<file path="config.mk">
export PLATFORM = asap7
export DESIGN_NAME = add16_flag_stage
export DESIGN_NICKNAME = d
export VERILOG_FILES = /design/src/rtl/add16_pkg.sv /design/src/rtl/adder_16b.sv /design/src/rtl/sync_fifo_res.sv /design/src/rtl/add16_flag_stage.sv
export SDC_FILE = /design/constraint.sdc
export NUM_CORES = 1
export LEC_CHECK = 0
export CAP_MARGIN = 20
export CORE_MARGIN = 1.2
export CORE_UTILIZATION = 45
export CORNER = WC
export DETAILED_ROUTE_END_ITERATION = 10
export DONT_BUFFER_PORTS = 1
export PLACE_DENSITY = 0.63
export SYNTH_ARGS = -nofsm -noshare
export SYNTH_HDL_FRONTEND = slang
export SYNTH_SLANG_ARGS = --single-unit
</file>
<file path="constraint.sdc">
# times in ps, capacitances in fF
create_clock -name clk -period 1320 [get_ports clk]
set_input_delay 132 -clock clk [delete_from_list [all_inputs] [get_ports clk]]
set_output_delay 132 -clock clk [all_outputs]
set_load 1 [all_outputs]
</file>
<file path="src/rtl/add16_pkg.sv">
// add16_pkg: shared types for the add16 execute stage
package add16_pkg;
  localparam int W = 16;
  typedef enum logic [1:0] {OP_ADD, OP_ADC, OP_SUB, OP_SBC} op_e;
  typedef struct packed {
    logic [W-1:0] sum;
    logic         c;
    logic         v;
    logic         z;
    logic         n;
  } res_t;
endpackage

</file>
<file path="src/rtl/adder_16b.sv">
// adder_16b: 16-bit ripple-carry adder with bit-array ports
module adder_16b (
  input  logic a [15:0],
  input  logic b [15:0],
  input  logic cin,
  output logic sum [15:0],
  output logic cout
);
  logic c [16:0];
  assign c[0] = cin;
  genvar i;
  generate
    for (i = 0; i < 16; i++) begin : g_bit
      assign sum[i]  = a[i] ^ b[i] ^ c[i];
      assign c[i+1]  = (a[i] & b[i]) | (c[i] & (a[i] ^ b[i]));
    end
  endgenerate
  assign cout = c[16];
endmodule

</file>
<file path="src/rtl/sync_fifo_res.sv">
// sync_fifo_res: small result FIFO with separate occupancy counter
module sync_fifo_res import add16_pkg::*; #(
  parameter int DEPTH = 2
) (
  input  logic clk,
  input  logic rst_n,
  input  logic push,
  input  logic pop,
  input  res_t din,
  output res_t dout,
  output logic full,
  output logic empty
);
  localparam int AW = $clog2(DEPTH);
  res_t          mem [DEPTH];
  logic [AW-1:0] wr_ptr, rd_ptr;
  logic [AW:0]   count;
  logic          push_ok, pop_ok;
  assign full    = count == (AW+1)'(DEPTH);
  assign empty   = count == '0;
  assign push_ok = push && !full;
  assign pop_ok  = pop && !empty;
  assign dout    = mem[rd_ptr];
  // storage, wrapping pointers and occupancy; reset discards all entries
  always_ff @(posedge clk or negedge rst_n) begin
    if (!rst_n) begin
      wr_ptr <= '0;
      rd_ptr <= '0;
      count  <= '0;
      for (int k = 0; k < DEPTH; k++) mem[k] <= '0;
    end else begin
      if (push_ok) begin
        mem[wr_ptr] <= din;
        wr_ptr      <= wr_ptr + 1'b1;
      end
      if (pop_ok) rd_ptr <= rd_ptr + 1'b1;
      count <= count + (AW+1)'(push_ok) - (AW+1)'(pop_ok);
    end
  end
endmodule

</file>
<file path="src/rtl/add16_flag_stage.sv">
// add16_flag_stage: registered ADD/ADC/SUB/SBC stage with flags, accumulator and output FIFO
module add16_flag_stage import add16_pkg::*; #(
  parameter int WIDTH     = 16,
  parameter int OUT_DEPTH = 2
) (
  input  logic             clk,
  input  logic             rst_n,
  input  logic             in_valid,
  output logic             in_ready,
  input  logic [1:0]       in_op,
  input  logic             in_use_acc,
  input  logic [WIDTH-1:0] in_a,
  input  logic [WIDTH-1:0] in_b,
  input  logic             clr_acc,
  output logic             out_valid,
  input  logic             out_ready,
  output logic [WIDTH-1:0] out_sum,
  output logic             out_c,
  output logic             out_v,
  output logic             out_z,
  output logic             out_n,
  output logic [WIDTH-1:0] acc_q
);
  op_e          op;
  logic         c_q, cin, cout, full, empty, accept, pop;
  logic [W-1:0] a_op, b_op, sum;
  logic         a_bits [W-1:0];
  logic         b_bits [W-1:0];
  logic         s_bits [W-1:0];
  res_t         res, head;
  assign op     = op_e'(in_op);
  assign a_op   = in_use_acc ? acc_q : in_a;
  assign b_op   = op[1] ? ~in_b : in_b;
  assign cin    = (op == OP_ADD) ? 1'b0 : (op == OP_SUB) ? 1'b1 : c_q;
  assign accept = in_valid && in_ready;
  assign pop    = out_valid && out_ready;
  genvar i;
  generate
    for (i = 0; i < W; i++) begin : g_bridge
      assign a_bits[i] = a_op[i];
      assign b_bits[i] = b_op[i];
      assign sum[i]    = s_bits[i];
    end
  endgenerate
  adder_16b u_add (
    .a   (a_bits),
    .b   (b_bits),
    .cin (cin),
    .sum (s_bits),
    .cout(cout)
  );
  assign res = {sum, cout,
                (a_op[W-1] == b_op[W-1]) && (sum[W-1] != a_op[W-1]),
                sum == '0, sum[W-1]};
  sync_fifo_res #(.DEPTH(OUT_DEPTH)) u_fifo (
    .clk  (clk),
    .rst_n(rst_n),
    .push (accept),
    .pop  (pop),
    .din  (res),
    .dout (head),
    .full (full),
    .empty(empty)
  );
  assign in_ready  = !full;
  assign out_valid = !empty;
  assign out_sum   = head.sum;
  assign out_c     = head.c;
  assign out_v     = head.v;
  assign out_z     = head.z;
  assign out_n     = head.n;
  // accumulator and carry follow each accepted result; clear wins over update
  always_ff @(posedge clk or negedge rst_n) begin
    if (!rst_n) begin
      acc_q <= '0;
      c_q   <= 1'b0;
    end else if (clr_acc) begin
      acc_q <= '0;
      c_q   <= 1'b0;
    end else if (accept) begin
      acc_q <= sum;
      c_q   <= cout;
    end
  end
endmodule

</file>
After elaboration in Yosys (flattened, before gate mapping)
Index checks and enable logic that the tools add are counted.
- add/sub/neg operators: 4
- $mul: 0
- div/mod/pow operators: 0
- order comparisons: 3
- eq/ne operators: 4
- shift-type cells: 0
- mux-type cells: 14
- bitwise gates (word level): 83
- reductions and logical operators: 12
- operators with widths (cell ; number):
    $mux W20 ; 4
    $mux W16 ; 4
    $bwmux W40 ; 1
    $and A1 B1 Y1 ; 32
    $xor A1 B1 Y1 ; 32
    $demux W20 S1 ; 1
    $logic_not A16 Y1 ; 1
    $not A16 Y16 ; 1
    $or A1 B1 Y1 ; 16
    $logic_and A1 B1 Y1 ; 6
    $eq A2 B2 Y1 const B ; 2
    $ge A2 B2 Y1 const B ; 2
    $logic_not A2 Y1 ; 2
    $mux W1 ; 4
    $not A1 Y2 ; 2
    $add A1 B1 Y1 const B ; 2
    $add A2 B1 Y2 ; 1
    $logic_not A1 Y1 ; 2
    $lt A2 B1 Y1 const B ; 1
    $reduce_bool A2 Y1 ; 1
    $sub A2 B1 Y2 ; 1
    $eq A1 B1 Y1 ; 1
    $ne A1 B1 Y1 ; 1
- flip-flop bits (word level): 61
- latch bits: 0
- RAM bits: 0
- memory bits (read-only): 0
- input port bits: 40
- output and inout bits: 38
- word-level logic and storage cells: 135
- memories kept: 0

Longest topological paths before layout
Gate-level depths: netlist (run 1).
- depth in word-level cells: 37
- gate-level depth with buffers: 38
- gate-level depth less buffers: 37

Modules after synthesis
A second synthesis (run 1) with hierarchy kept.
- cells, all modules: 431
- area total of the unflattened synthesis: 58.495 um^2
- modules (own cells, without submodules) (module ; times used ; cells each ; area each (um^2) ; seq. area each (um^2)):
    sync_fifo_res ; 1 ; 221 ; 32.178 ; 16.680
    add16_flag_stage ; 1 ; 162 ; 20.718 ; 6.444
    adder_16b ; 1 ; 48 ; 5.599 ; 0.000

Worst setup path after synthesis (run 1)
OpenSTA, ideal clock, no wires.
- kind: input -> register
- start point: input port in_op[1]
- end point: register u_fifo.mem[1] (netlist name)
- setup time: 34.6 ps
- arrival: 1459.2 ps
- required time: 1285.4 ps
- path slack: -173.8 ps
- cell stages on the path: 38
- path buffers: 2
- cell sequence: BUFx2 -> BUFx2 -> NAND2x1 -> OAI21x1 -> FAx1 -> INVx1 -> FAx1 -> INVx1 -> FAx1 -> INVx1 -> FAx1 -> INVx1 -> FAx1 -> INVx1 -> FAx1 -> INVx1 -> FAx1 -> INVx1 -> (+2 left out) -> FAx1 -> INVx1 -> FAx1 -> INVx1 -> FAx1 -> INVx1 -> FAx1 -> INVx1 -> FAx1 -> INVx1 -> FAx1 -> INVx1 -> FAx1 -> INVx1 -> FAx1 -> AND5x1 -> AND3x1 -> AO21x1
- longest elaborated chain between the ends: 36
- elaborated cells on any way between the ends: 84
- classes of those cells: 1 x eq/ne; 4 x mux; 77 x bitwise; 2 x reduce/logical
- RTL lines (element ; line ; RTL):
    start: declaration ; add16_flag_stage.sv:10 ; input logic [1:0] in_op,
    $eq A2 B2 Y1 ; add16_flag_stage.sv:34 ; assign cin = (op == OP_ADD) ? 1'b0 : (op == OP_SUB) ? 1'b1 : c_q;
    $mux W1 (2 in a row) ; add16_flag_stage.sv:34 ;
    $and A1 B1 Y1 ; adder_16b.sv:15 ; assign c[i+1] = (a[i] & b[i]) | (c[i] & (a[i] ^ b[i]));
    $or A1 B1 Y1 ; adder_16b.sv:15 ;
    $and A1 B1 Y1 ; adder_16b.sv:15 ;
    $or A1 B1 Y1 ; adder_16b.sv:15 ;
    $and A1 B1 Y1 ; adder_16b.sv:15 ;
    $or A1 B1 Y1 ; adder_16b.sv:15 ;
    (+19 left out) ; n/a ;
    $or A1 B1 Y1 ; adder_16b.sv:15 ;
    $and A1 B1 Y1 ; adder_16b.sv:15 ;
    $or A1 B1 Y1 ; adder_16b.sv:15 ;
    $and A1 B1 Y1 ; adder_16b.sv:15 ;
    $or A1 B1 Y1 ; adder_16b.sv:15 ;
    $xor A1 B1 Y1 ; adder_16b.sv:14 ; assign sum[i] = a[i] ^ b[i] ^ c[i];
    $logic_not A16 Y1 * ; add16_flag_stage.sv:54 ; sum == '0, sum[W-1]};
    $bwmux W40 * ; sync_fifo_res.sv:33 ; mem[wr_ptr] <= din;
    end signal: indexed assignment ; sync_fifo_res.sv:33 ;
    end: declaration ; sync_fifo_res.sv:15 ; res_t mem [DEPTH];
Every way passes the cells marked *; elsewhere a longest branch is shown, timed or not.
A chain may end at the register's enable or synchronous reset.

Worst setup path after layout (run 1)
- start point: register acc_q[0]
- end point: register u_fifo.mem[1] (netlist name)
- longest elaborated chain between the ends: 35
- elaborated cells on any way between the ends: 51
- classes of those cells: 2 x mux; 48 x bitwise; 1 x reduce/logical
- RTL lines (element ; line ; RTL):
    start: declaration ; add16_flag_stage.sv:22 ; output logic [WIDTH-1:0] acc_q
    start signal: assignment ; add16_flag_stage.sv:81 ; acc_q <= sum;
    $mux W16 * ; add16_flag_stage.sv:32 ; assign a_op = in_use_acc ? acc_q : in_a;
    $xor A1 B1 Y1 ; adder_16b.sv:14, adder_16b.sv:15 ;
    $and A1 B1 Y1 ; adder_16b.sv:15 ;
    $or A1 B1 Y1 ; adder_16b.sv:15 ;
    $and A1 B1 Y1 ; adder_16b.sv:15 ;
    $or A1 B1 Y1 ; adder_16b.sv:15 ;
    $and A1 B1 Y1 ; adder_16b.sv:15 ;
    $or A1 B1 Y1 ; adder_16b.sv:15 ;
    (+19 left out) ; n/a ;
    $or A1 B1 Y1 ; adder_16b.sv:15 ;
    $and A1 B1 Y1 ; adder_16b.sv:15 ;
    $or A1 B1 Y1 ; adder_16b.sv:15 ;
    $and A1 B1 Y1 ; adder_16b.sv:15 ;
    $or A1 B1 Y1 ; adder_16b.sv:15 ;
    $xor A1 B1 Y1 ; adder_16b.sv:14 ;
    $logic_not A16 Y1 * ; add16_flag_stage.sv:54 ;
    $bwmux W40 * ; sync_fifo_res.sv:33 ;
Marks and branches as above.

==> impl_results.md, run 1 <==
- Outcome: complete, but fails checks
- Violated checks: setup timing
- H-tree depth: 3
- Max cap viols: 0
- Synth Area per Inst: 0.1431 um2
- CP delay by family, top: adder cells
- Worst reg2reg path startpoint: acc_q[0]
- Instance count of the mapped netlist: 367
- Total die area: 174.3 um2
- Num ports: 78
- Power per cell area: 3306 nW/um2
- Reg clk slew, reported paths: 31 ps
- Initial drt markers: 99
- Final WL: 1009 um
- Fmax: 0.7332 GHz
- Area Overhead vs Synth: 12.24%
- Crit path max fanout: 2
- # setup viols final: 5
- RD Place Congestion: 0.5285
- DR DRC count: 0
- CTS Hold Bufs: 0
- R2r endpoint: u_fifo.mem[1]
- IO buf count: 0
- Global route total overflow: 0
- Hold Crit Class: in -> async
- Peak supply drop: 1.643 mV
- Hold Fails Final Rpt: 0
- FFs w/ async S/R, synth: 100.0%
- Post-synthesis sequential area ratio: 42.58%
- Slew margin rel.: 18.06%
- Number of routed nets with antenna violations: 0
- Post-synth top flop: DFFASRHQNx1
- Crit share post-route: 103.3%
- # diodes: 0
- Post-DP HPWL: 751.7 um
- Largest net degree at the start of global routing: 60
- Clk sinks: 59
- Num CTS Buffers: 9
- Critical path class: reg -> reg
- Vias per cell: 6.445
- Std-Cell Rows: 39
- CTS tree: built
- R2R depth: 37
- Post-Synthesis Cell Area: 52.53 um2
- Tmin final: 1364 ps
- Root buffer cell: BUFx4
- WL/cell: 1.937 um
- Setup WS post-layout: -43.86 ps
- Total power: 194.9 uW
- Max Root-Sink Buffers: 2
- Slew Viols, Final: 0
- Most frequent cells in the layout: INVx1 (59), DFFASRHQNx1 (59), TIEHIx1 (59), NAND2x1 (45), OA21x2 (37)
- Synth Warn #: 1
- Layout Skew: 6.376 ps
- CP required: 1380 ps
- Die Y-Extent: 13.20 um
- Vias: 3358
- WP data arrival: 1424 ps
- Worst reg-to-reg setup slack: -44 ps
- Core region area: 113.2 um2
- Slowest cell on the critical path: DFFASRHQNx1
- Die W: 13.20 um
- Share of layout cells above drive strength 1: 30.47%
- Final core occ: 52.11%
- TritonRoute pass-1 iters: 3
- RSZ-0062 raised after global routing: yes
- Nets: 494
- Distinct cells, synth: 29
- Vias in the first global route: 3055
- Crit. End Element: register
- Global-route wire length before repair: 1630 um
- Slew @ Worst Pin: 262.2 ps
- LEAKAGE: 514.8 nW
- Setup crit start kind: register
- Starting density of the core: 46.42%
- GRT Total Usage: 7.334%
- Worst path bufs/invs: 16
- Synth Register Bits: 59
- CP max stage delay: 92 ps
- Worst skew pair latency: 89 ps
[Yosys cell counts (2+ instances only)]
library cell / number / area share, %
AND2x2: 36 / 6.0
AND3x1: 2 / 0.33
AND4x1: 3 / 0.58
AND5x1: 3 / 0.67
AO21x1: 21 / 3.5
AOI21x1: 18 / 4.0
BUFx2: 13 / 1.8
BUFx6f: 4 / 1.1
DFFASRHQNx1: 59 / 43
FAx1: 16 / 6.2
INVx1: 59 / 4.9
NAND2x1: 46 / 7.7
NOR2x1: 2 / 0.33
OA211x2: 2 / 0.44
OA21x2: 37 / 7.2
OAI22x1: 17 / 4.7
XNOR2x2: 3 / 0.92
XOR2x2: 15 / 4.6
[per-stage QoR]
stage / hold WS (ps) / setup WS (ps) / instance area (um2) / TNS (ps) / std cells
floorplan: 79.42 / -100.1 / 55.75 / -274.5 / 425
detailed placement: 83.54 / -69.28 / 56.92 / -301.1 / 503
CTS: 5.880 / -59.55 / 58.82 / -238.1 / 520
finish: 9.518 / -43.86 / 58.96 / -130.8 / 521
global placement: 82.27 / -54.23 / 56.92 / -217.4 / 503
global route: 2.284 / -124.6 / 58.96 / -595.2 / 521
[worst reg2reg max path, delay by kind of cell, from the launching register on]
kind / cells / stage delay [ps]
fa+ha+maj: 16 / 590
simple gates: 3 / 148
compound gates: 2 / 70
flops: 1 / 92
buf+inv: 16 / 434
[metal layers]
metal	track usage [%]	up-vias	routed length [um]
M7	0	-	0
M3	12.57	210	436
M6	0	0	0
M5	2.673	0	39
M1	-	1217	-
M2	17.19	1889	406
M4	4.077	42	126
[cells by family after synthesis]
logic type | synth area share [%]
AO/OA/AOI/OAI | 20.87
AND/OR/NAND/NOR | 15.90
buffers and inverters | 8.854
flip-flops | 42.58
XOR/XNOR | 5.495
adder cells (fa/ha/maj) | 6.217
other | 0.08326
[state kept, by name, summed over array words and instances (netlist names)]
signal and flops:
u_fifo.mem 38, acc_q 16, u_fifo.count 2, c_q 1, u_fifo.rd_ptr 1, u_fifo.wr_ptr 1
[power by group]
part | internal [mW] | switching, mW
Combinational | 0.0422 | 0.0447
Sequential | 0.0617 | 0.0122
Clock | 0.0192 | 0.0143
Total | 0.123 | 0.0712
[worst max-delay path by stage]
| stage | startpoint | end | slack [ps] | cells past startpoint |
|---|---|---|---|---|
| 2_1_floorplan | in_use_acc | u_fifo.mem[1] | -100 | 37 |
| 3_3_place_gp | in_use_acc | u_fifo.mem[1] | -54 | 36 |
| 3_5_place_dp | in_use_acc | u_fifo.mem[1] | -69 | 36 |
| 4_1_cts | acc_q[0] | u_fifo.mem[1] | -60 | 37 |
| 5_1_grt | acc_q[0] | u_fifo.mem[1] | -125 | 37 |
| 6_report | acc_q[0] | u_fifo.mem[1] | -44 | 37 |
[final cells by class]
| class | count | area, um2 |
|---|---|---|
| Tap cell | 78 | 2.274 |
| Sequential cell | 59 | 22.37 |
| Timing Repair Buffer | 22 | 1.618 |
| Inverter | 60 | 2.654 |
| Fill cell | 636 | 54.19 |
| Clock buffer | 16 | 1.823 |
| Multi-Input combinational cell | 227 | 25.65 |
| Tie cell | 59 | 2.581 |
[what timing repair did]
| action | CTS | global route |
|---|---|---|
| setup buffers | 1 | 1 |
| resized for setup | 0 | 2 |
| hold endpoints to repair | 0 | 0 |
| setup endpoints to repair | 5 | 11 |
| pin swaps | 1 | 0 |
No activity file was read; power rests on OpenSTA's default activity.
==> run 2, diff against run 1 <==
- CAP_MARGIN: 20 -> 25
- PLACE_DENSITY: 0.63 -> not set
- SYNTH_HIERARCHICAL: not set -> 1
- SYNTH_MINIMUM_KEEP_SIZE: not set -> 0
==> impl_results.md, run 2 <==
- DP Area: 60.45 um2 (was 56.92 um2)
- Global route total overflow: 0 (unchanged)
- Dpl ws: -232.4 ps (was -69.28 ps)
- LEAKAGE: 542.4 nW (was 514.8 nW)
- CP max stage delay: 86 ps (was 92 ps)
- Vias in the first global route: 3319 (was 3055)
- Max cap viols: 0 (unchanged)
- Std-Cell Rows: 41 (was 39)
- Distinct cells, synth: 31 (was 29)
- RD Place Congestion: 0.5478 (was 0.5285)
- Reg clk slew, reported paths: 33 ps (was 31 ps)
- Post-Synthesis Cell Area: 58.50 um2 (was 52.53 um2)
- Crit path max fanout: 2 (unchanged)
- Vias: 3602 (was 3358)
- Total die area: 190.5 um2 (was 174.3 um2)
- Cell count after placement: 549 (was 503)
- Hold Fails Final Rpt: 0 (unchanged)
- M3 usage: 12.91% (was 12.57%)
- Top-area cell type share of the netlist area: 39.53% (was 42.58%)
- Design Area, Final: 62.56 um2 (was 58.96 um2)
- DR DRC count: 0 (unchanged)
- WL/cell: 2.009 um (was 1.937 um)
- Worst reg-to-reg setup slack: -167 ps (was -44 ps)
- Global-route wire length before repair: 1782 um (was 1630 um)
- RSZ-0062 raised after global routing: yes (unchanged)
- Layout Skew: 6.064 ps (was 6.376 ps)
- Power per cell area: 3758 nW/um2 (was 3306 nW/um2)
- Tmin final: 1487 ps (was 1364 ps)
- Leading area contributor after synthesis: DFFASRHQNx1 (unchanged)
- Clk sinks: 61 (was 59)
- Critical path launch point: acc_q[0] (unchanged)
- Most frequent cells in the layout: DFFASRHQNx1 (61), TIEHIx1 (61), AO21x1 (54), INVx1 (46) (was INVx1 (59), DFFASRHQNx1 (59), TIEHIx1 (59), NAND2x1 (45), OA21x2 (37))
- Worst reg2reg path startpoint: acc_q[0] (unchanged)
- FFs w/ async S/R, synth: 100.0% (unchanged)
- H-tree depth: 3 (unchanged)
- Routing usage on M4: 3.796% (was 4.077%)
- Multi-input combinational cell area: 26.46 um2 (was 25.65 um2)
- Crit. End Element: register (unchanged)
- Share of layout cells above drive strength 1: 36.29% (was 30.47%)
- Nets: 536 (was 494)
- GR Layer Usage M2: 17.62% (was 17.19%)
- Post-synthesis sequential area ratio: 39.53% (was 42.58%)
- Number of routed nets with antenna violations: 0 (unchanged)
- Slowest cell on the critical path: DFFASRHQNx1 (unchanged)
- Num CTS Buffers: 9 (unchanged)
- Setup WS post-layout: -166.8 ps (was -43.86 ps)
- Instance count of the mapped netlist: 431 (was 367)
- Largest Register: u_fifo/mem (was u_fifo.mem)
- Die Y-Extent: 13.80 um (was 13.20 um)
- IO buf count: 0 (unchanged)
- Fillers: 717 (was 636)
- Post-DP HPWL: 818.4 um (was 751.7 um)
- Worst skew pair latency: 91 ps (was 89 ps)
- Synth top cells by count: DFFASRHQNx1 (61), AO21x1 (54), INVx1 (46), NAND2x1 (40), OA21x2 (40) (was DFFASRHQNx1 (59), INVx1 (59), NAND2x1 (46), OA21x2 (37), AND2x2 (36))
- GRT Total Usage: 7.399% (was 7.334%)
- Slew @ Worst Pin: 259.0 ps (was 262.2 ps)
- Starting density of the core: 46.60% (was 46.42%)
- Synth Area per Inst: 0.1357 um2 (was 0.1431 um2)
- WP data arrival: 1549 ps (was 1424 ps)
- Setup crit start kind: register (unchanged)
- Hold Crit Class: in -> async (unchanged)
- Synth Register Bits: 61 (was 59)
- Critical path endpoint: u_fifo/mem[1] (was u_fifo.mem[1])
- Core region area: 125.5 um2 (was 113.2 um2)
- Root buffer cell: BUFx4 (unchanged)
- Slew margin rel.: 19.07% (was 18.06%)
- # setup viols final: 10 (was 5)
- Crit share post-route: 112.6% (was 103.3%)
- Num ports: 78 (unchanged)
- Vias per cell: 6.353 (was 6.445)
- Initial drt markers: 116 (was 99)
- Synth Warn #: 34 (was 1)
- Max Root-Sink Buffers: 2 (unchanged)
- Peak supply drop: 1.092 mV (was 1.643 mV)
- R2r endpoint: u_fifo/mem[1] (was u_fifo.mem[1])
- TritonRoute pass-1 iters: 3 (unchanged)
- Register area: 23.12 um2 (was 22.37 um2)
- Largest register FFs: 40 (was 38)
- Top Registers: u_fifo/mem x40, acc_q x16, u_fifo/count x2 (was u_fifo.mem x38, acc_q x16, u_fifo.count x2)
- R2R depth: 39 (was 37)
- Die W: 13.80 um (was 13.20 um)
- Largest net degree at the start of global routing: 62 (was 60)
- # diodes: 0 (unchanged)
- Final WL: 1139 um (was 1009 um)
- Total power: 235.1 uW (was 194.9 uW)
- Area Overhead vs Synth: 6.954% (was 12.24%)
- Post-route insts no fill: 567 (was 521)
- Slew Viols, Final: 0 (unchanged)
- Post-synth top flop: DFFASRHQNx1 (unchanged)
- Grt peak-use layer: M2 (unchanged)
- Count leader, synth: DFFASRHQNx1
- CP required: 1382 ps (was 1380 ps)
- Violated checks: setup timing (unchanged)
- Setup TNS: -1036 ps (was -130.8 ps)
- Synth top area cells: DFFASRHQNx1 (40%), AO21x1 (8.1%), OA21x2 (7.0%) (was DFFASRHQNx1 (43%), NAND2x1 (7.7%), OA21x2 (7.2%))
- Fmax: 0.6726 GHz (was 0.7332 GHz)
- CTS tree: built (unchanged)
- Outcome: complete, but fails checks (unchanged)
- Critical path class: reg -> reg (unchanged)
[run 2: cell types whose count changed after synthesis, sizes merged, moves of 17 or more]
cell | previous run | this run
BUF | 20 | 39
OA211 | 2 | 19
AO21 | 21 | 58
NOR2 | 2 | 22
AOI21 | 18 | 0
INV | 60 | 82
OAI22 | 17 | 0
[run 2: cells by family after synthesis]
kind of cell    count (synthesis)  share of synthesized area [%]
other cells                     2                         0.1496
simple gates                   92                          14.01
compound gates                121                          20.69
buf+inv                       121                          15.08
flops                          61                          39.53
xor+xnor                       18                          4.960
fa+ha+maj                      16                          5.583
[run 2: critical path, delay by kind of cell (launching register included)]
kind            cells  cell delay [ps]
compound gates      2               72
fa+ha+maj          16              781
buf+inv            17              346
flops               1               86
simple gates        4              169
[run 2: power breakdown]
| group | switching, mW | internal (mW) |
|---|---|---|
| Sequential | 0.0125 | 0.0662 |
| Clock | 0.0165 | 0.0181 |
| Combinational | 0.0607 | 0.0606 |
[run 2: layout make-up]
cell class / count / share of cell area [%]
tie: 61 / 4.265
clock inverter: 4 / 0.5127
multi-input combinational: 247 / 42.30
tap: 82 / 3.822
timing repair buffer: 18 / 2.330
clock buffer: 12 / 2.447
sequential: 61 / 36.96
inverter: 82 / 7.364
[run 2: worst min-delay path by stage]
stage | startpoint | to | cells past startpoint
after global placement | u_fifo/mem[6] | u_fifo/mem[6] | 2
after CTS | rst_n | u_fifo/mem[13] | 0
after detailed placement | u_fifo/mem[15] | u_fifo/mem[15] | 2
after global routing | rst_n | u_fifo/mem[17] | 0
final | rst_n | u_fifo/mem[16] | 0
after floorplan | u_fifo/mem[6] | u_fifo/mem[6] | 2
[run 2: what timing repair did]
item	CTS	global route
pin swaps	17	3
setup endpoints to repair	15	17
setup buffers	0	1
hold buffers	0	2
gates resized for setup	2	4
hold endpoints to repair	0	13
[run 2: layer usage]
layer  share of wire, %  wire length [um]
M6                    0                 0
M5                  3.8                43
M4                   11               130
M7                    0                 0
M3                   43               487
M2                   42               478
[run 2: per-stage QoR]
step / hold slack (ps) / utilization, %
floorplan: 99.08 / -
CTS: 3.470 / 49.69
global route: 1.642 / 49.84
finish: 8.705 / 49.84
global placement: 102.5 / 48.15
detailed placement: 102.9 / 48.15
==> run 3, diff against run 2 <==
- SETUP_SLACK_MARGIN: not set -> 10.0
==> impl_results.md, run 3 (synthesized netlist as in run 2, its figures left out) <==
- Fmax: 0.6725 GHz (was 0.6726 GHz)
- Initial drt markers: 128 (was 116)
- Area Overhead vs Synth: 7.004% (was 6.954%)
- Worst reg-to-reg setup slack: -167 ps (about the same)
- Setup WS post-layout: -167.1 ps (was -166.8 ps)
- Final WL: 1146 um (was 1139 um)
- CTS tree: built (unchanged)
- Worst skew pair latency: 91 ps (about the same)
- WL/cell: 2.021 um (was 2.009 um)
- Largest net degree at the start of global routing: 62 (unchanged)
- Hold Crit Class: in -> async (unchanged)
- M3 usage: 12.91% (unchanged)
- Crit path max fanout: 2 (unchanged)
- Vias in the first global route: 3319 (unchanged)
- Worst path bufs/invs: 17 (unchanged)
- Core region area: 125.5 um2 (unchanged)
- LEAKAGE: 543.3 nW (was 542.4 nW)
- Share of layout cells above drive strength 1: 36.29% (unchanged)
- Cell count after placement: 549 (unchanged)
- CP max stage delay: 85 ps (was 86 ps)
- Slowest cell on the critical path: DFFASRHQNx1 (unchanged)
- Crit share post-route: 112.7% (was 112.6%)
- Max Root-Sink Buffers: 2 (unchanged)
- Nets: 536 (unchanged)
- M2 wire length: 475 um (was 478 um)
- Num CTS Buffers: 9 (unchanged)
- Global-route wire length before repair: 1782 um (unchanged)
- Tmin final: 1487 ps (about the same)
- Largest Register: u_fifo/mem (unchanged)
- Min Hold Slack: 8.295 ps (was 8.705 ps)
- Clk sinks: 61 (unchanged)
- Root buffer cell: BUFx4 (unchanged)
- Routing usage on M4: 3.796% (unchanged)
- CP required: 1382 ps (about the same)
- Power per cell area: 3760 nW/um2 (was 3758 nW/um2)
- GR Layer Usage M2: 17.62% (unchanged)
- Die Y-Extent: 13.80 um (unchanged)
- WP data arrival: 1549 ps (about the same)
- M3 WL: 494 um (was 487 um)
- Worst reg2reg path startpoint: acc_q[0] (unchanged)
- DR DRC count: 0 (unchanged)
- Post-route insts no fill: 567 (unchanged)
- Hold Fails Final Rpt: 0 (unchanged)
- Post-DP HPWL: 818.4 um (unchanged)
- Die W: 13.80 um (unchanged)
- Critical path launch point: acc_q[0] (unchanged)
- Layout Skew: 6.127 ps (was 6.064 ps)
- # setup viols final: 10 (unchanged)
- M4 Wirelength: 132 um (was 130 um)
- CP delay by family, top: adder cells (unchanged)
- Reg clk slew, reported paths: 34 ps (was 33 ps)
- H-tree depth: 3 (unchanged)
- Setup crit start kind: register (unchanged)
- Critical path class: reg -> reg (unchanged)
- Outcome: complete, but fails checks (unchanged)
- Max cap viols: 0 (unchanged)
- Top Registers: u_fifo/mem x40, acc_q x16, u_fifo/count x2 (unchanged)
- Most frequent cells in the layout: DFFASRHQNx1 (61), TIEHIx1 (61), AO21x1 (54), INVx1 (46) (unchanged)
- Vias: 3652 (was 3602)
- Peak supply drop: 1.091 mV (was 1.092 mV)
- Num ports: 78 (unchanged)
- Violated checks: setup timing (unchanged)
- Vias per cell: 6.441 (was 6.353)
- Slew Viols, Final: 0 (unchanged)
- Starting density of the core: 46.60% (unchanged)
- Slew margin rel.: 19.17% (was 19.07%)
- Crit. End Element: register (unchanged)
- Total power: 235.4 uW (was 235.1 uW)
- Slew @ Worst Pin: 258.6 ps (was 259.0 ps)
- TritonRoute pass-1 iters: 2 (was 3)
- RSZ-0062 raised after global routing: yes (unchanged)
- IO buf count: 0 (unchanged)
- Std-Cell Rows: 41 (unchanged)
- Grt peak-use layer: M2 (unchanged)
- Number of routed nets with antenna violations: 0 (unchanged)
- Total die area: 190.5 um2 (unchanged)
- RD Place Congestion: 0.5478 (unchanged)
- # diodes: 0 (unchanged)
- Largest register FFs: 40 (unchanged)
- Global route total overflow: 0 (unchanged)
- GRT Total Usage: 7.399% (unchanged)
[run 3: what timing repair did]
item | 4_1_cts | 5_1_grt
resized for setup | 2 | 5
setup buffers | 0 | 1
setup endpoints to repair | 16 | 18
pin swaps | 17 | 3
endpoints found under the hold margin | 0 | 13
hold buffers | 0 | 2
[run 3: area by class of cell]
type	instances	area, um2
clock buffer	12	1.531
fill	715	62.94
tap	82	2.391
timing repair buffer	18	1.487
inverter	82	4.607
clock inverter	4	0.3208
multi-input combinational	247	26.46
sequential	61	23.12
tie	61	2.668
[run 3: per-layer routing]
| layer | vias to the layer above | part of all wire, % |
|---|---|---|
| M1 | 1331 | - |
| M2 | 2025 | 41 |
| M3 | 246 | 43 |
| M4 | 50 | 12 |
| M5 | 0 | 3.7 |
| M6 | 0 | 0 |
| M7 | - | 0 |
[run 3: path summary, 6_finish.rpt]
kind                                  end  depth (start not counted)
max in group asynchronous  u_fifo/mem[32]                          1
min                        u_fifo/mem[17]                          0
max reg2reg                 u_fifo/mem[1]                         39
max                         u_fifo/mem[1]                         39
min in group clk                acc_q[12]                          2
min reg2reg                 u_fifo/mem[6]                          2
[run 3: per-stage QoR]
step | utilization (%) | TNS, ps | area [um2] | setup slack [ps]
2_1_floorplan | - | -1489 | 61.44 | -231.2
3_3_place_gp | 48.15 | -1832 | 60.45 | -218.4
3_5_place_dp | 48.15 | -2022 | 60.45 | -232.4
4_1_cts | 49.69 | -1262 | 62.37 | -183.2
5_1_grt | 49.86 | -2000 | 62.59 | -237.6
6_report | 49.86 | -1040 | 62.59 | -167.1
[run 3: power breakdown]
group	internal (mW)	leakage (nW)	switching (mW)
clock	0.0181	32.5	0.0165
sequential	0.0662	145	0.0125
combinational	0.0608	366	0.0608
